### src/rtl/seq_checker_sat_counter.sv
// Saturating up-counter with synchronous clear; clear together with increment yields 1.
module sat_counter #(
  parameter int W = 8
) (
  input  logic         clk,
  input  logic         rst_n,
  input  logic         inc,
  input  logic         clr,
  output logic [W-1:0] count
);

  always_ff @(posedge clk or negedge rst_n) begin
    if (!rst_n) begin
      count <= '0;
    end else if (clr) begin
      count <= inc ? W'(1) : '0;
    end else if (inc && (count != {W{1'b1}})) begin
      count <= count + W'(1);
    end
  end

endmodule

### config.mk
export PLATFORM = asap7
export DESIGN_NAME = sat_counter
export DESIGN_NICKNAME = d
export VERILOG_FILES = /design/src/rtl/seq_checker_sat_counter.sv
export SDC_FILE = /design/constraint.sdc
export NUM_CORES = 1
export LEC_CHECK = 0
export ABC_CLOCK_PERIOD_IN_PS = 312
export BUFFER_PORTS_ARGS = -buffer_cell BUFx4_ASAP7_75t_R
export CAP_MARGIN = 20
export CORE_AREA = 1 1 5.1 5.3
export CORNER = BC
export CTS_CLUSTER_SIZE = 25
export DETAILED_ROUTE_END_ITERATION = 16
export DIE_AREA = 0 0 6.1 6.3
export HOLD_SLACK_MARGIN = 2.0
export SLEW_MARGIN = 10
export SYNTH_ARGS = -nofsm -noshare
export SYNTH_HDL_FRONTEND = slang
export SYNTH_SLANG_ARGS = --single-unit
### constraint.sdc
# times in ps, capacitances in fF
create_clock -name clk -period 312 [get_ports clk]
set_input_delay 62.4 -clock clk [delete_from_list [all_inputs] [get_ports clk]]
set_output_delay 62.4 -clock clk [all_outputs]
set_load 2 [all_outputs]
==> impl_metrics.toml <==
[outcome]
status = "finished clean"

[power_and_ir_drop]
power_frac_seq = 0.408
pwr-share-clk = 0.398
internal-power_uw = 44.0
leakagePower_uw = 0.00447
comb_power_share = 0.194
p_switching_uw = 20.7
switching_share = 0.321
ir_drop_mv = 1.73
p_per_area_nw_per_um2 = 7140

[die]
die_w_microns = 6.10
rows = 15
fp.coreArea_sq_um = 16.4
start_util = 0.399
ios = 12
dieHeight_microns = 6.30
die_area_sq_um = 38.4

[route]
vias = 499
drt-total-wl_microns = 114
dr.pass1.iters = 1
drc_errors = 0
vias_per_cell = 4.99
drt_iter0_markers = 0
drtAntennaViolNets = 0
wl_per_cell_microns = 1.14

[worst_hold_path]
holdCritPathClass = "in -> async"

[synthesis]
synth-simple-area-share = 0.296
ys_types = 20
ys_ff_latch = 8
synth-compound-area-share = 0.134
yosysMostFrequentCell = "INVx1"
syn_avg_cell_area_sq_um = 0.134
ys.flop_type = "DFFASRHQNx1"
synth_async_sr_flop_share = 1.00
yosysWarningCount = 1
syn-cell-area_sq_um = 6.55
synth_seq_area_share = 0.463
synth-xor-area-share = 0.0267
synthTopCellsByArea = "DFFASRHQNx1 46%, INVx1 7.3%, OR4x1 4.7%, NAND2x1 4.0%, OR3x1 4.0%"
synth_top_cell_by_area = "DFFASRHQNx1"
synthTopCellsByCount = "11 x INVx1, 8 x DFFASRHQNx1, 3 x NAND2x1, 3 x OR3x1, 3 x OR4x1"
postSynthCellCount = 49
yosysTopAreaCellShare = 0.463
synth_fa_ha_area_frac = 0
synth_comb_area_leader = "simple AND/OR/NAND/NOR gates"

[placed_design]
dp_hpwl_microns = 92
gp_congestion = 0.485
io_buffers = 11

[layout]
largest_reg_flops = 8
regArea_sq_um = 3.03
drive_above_1_share = 0.371
fin_nets = 76
areaGrowthSynthToFinish_pct = 38.5
biggestRegsByFlops = "count x8"
fillers = 91
multi_input_area_sq_um = 2.99
top_register = "count"
antenna_cells = 0

[timing]
tns_ps = 0
fmax_mhz = 5700
worst_hold_slack_ps = 32.8
drv_slew = 0
hold_viol = 0
rsz0062_at_grt = "false"
period_share = 0.563
setup_viol = 0
skew_ps = 1.08
fin_crit_ps = 176
worstMarginPinSlew_ps = 41.0
max_slew_margin = 0.872

[setup_path]
crit_fanout = 6
cp.arrival_ps = 113
r2r-end = "count[1]"
reg2reg_from = "count[0]"
rr_worst_depth = 4
cp-endpoint = "count[4]"
endpoint_kind = "primary output"
cp-startpoint = "count[4]"
r2r_setup_slack_ps = 146
crit_path_start_kind = "register"
criticalPathCategory = "reg -> out"
worstPathRequired_ps = 250

[clock_tree]
cts_hold_repair.buffers = 0
cts_resized = 0
clkLatencyLatePin_ps = 27
cts.sinks = 8
cts_setup_buffers = 0
h-tree-depth = 1
cts_max_path_buffers = 2
cts_root_buf = "BUFx2"
cts_tree = "built"
cts.clk_slew.worst_paths_ps = 11
cts_buffers = 3

[global_route]
grt_usage = 0.0405
grt_pass1_wl_microns = 189
grt_max_degree = 9
overflow = 0
first_global_vias = 478

[flow_run]
maxCapViolCount = 0
[power by group through the flow]
stage	combinational (uW)	sequential, uW	clock [uW]
6_report	12.5	26.4	25.7
2_1_floorplan	7.44	26.7	0
3_3_place_gp	12.7	26.9	0
4_1_cts	12.7	26.4	26.2
5_1_grt	13.2	26.5	27.3
3_5_place_dp	12.6	26.9	0
[cells in the final DEF, fill, tap and decap left out]
master / instances
OR2x2: 2
OAI21x1: 2
AO21x1: 1
AND2x2: 2
OR2x6: 1
NAND2x1: 3
AND3x1: 2
BUFx4: 11
NOR2x1: 1
OR4x2: 1
INVx1: 11
TIEHIx1: 8
OR4x1: 3
OR3x2: 1
AND3x2: 1
XNOR2x1: 1
DFFASRHQNx1: 8
OA211x2: 2
OA21x2: 2
OR3x1: 3
AOI21x1: 1
BUFx2: 3
[how the worst min path moves through the flow]
stage,slack (ps),start,endpoint
final,33,rst_n,count[1]
after global routing,32,rst_n,count[5]
after detailed placement,42,count[7],count[7]
after global placement,42,count[7],count[7]
after floorplan,40,count[7],count[7]
after CTS,33,rst_n,count[5]
[worst max-delay path, stage by stage, from the launching register on]
cell and delay [ps]:
DFFASRHQNx1 55, INVx1 11, BUFx4 20
[logic make-up after synthesis]
family / count (synthesis)
AOI/OAI and AO/OA: 8
DFF: 8
xor gates and xnor gates: 1
buffers and inverters: 11
and+or+nand+nor: 20
other: 1
[layer usage]
metal | up-vias | GRT usage | wire length (microns)
M1 | 192 | - | -
M2 | 263 | 0.0811 | 38
M3 | 32 | 0.0732 | 57
M4 | 12 | 0.0206 | 12
M5 | 0 | 0.0261 | 6
M6 | 0 | 0 | 0
M7 | - | 0 | 0
[per-stage QoR]
stage	total power (uW)	worst slack, ps	instance area, sq um	util	std cells
after floorplan	34.2	151	6.85	-	56
after global placement	39.7	145	8.85	0.540	97
after detailed placement	39.5	146	8.85	0.540	97
after CTS	65.2	136	9.07	0.553	100
after global routing	67.0	132	9.07	0.553	100
final	64.7	136	9.07	0.553	100
[layout make-up]
type	instances	area share
Clock buffer	3	0.0241
Timing Repair Buffer	11	0.124
Multi-Input combinational cell	29	0.330
Tie cell	8	0.0386
Inverter	11	0.0531
Sequential cell	8	0.334
Tap cell	30	0.0965
No activity file was read; power rests on OpenSTA's default activity.
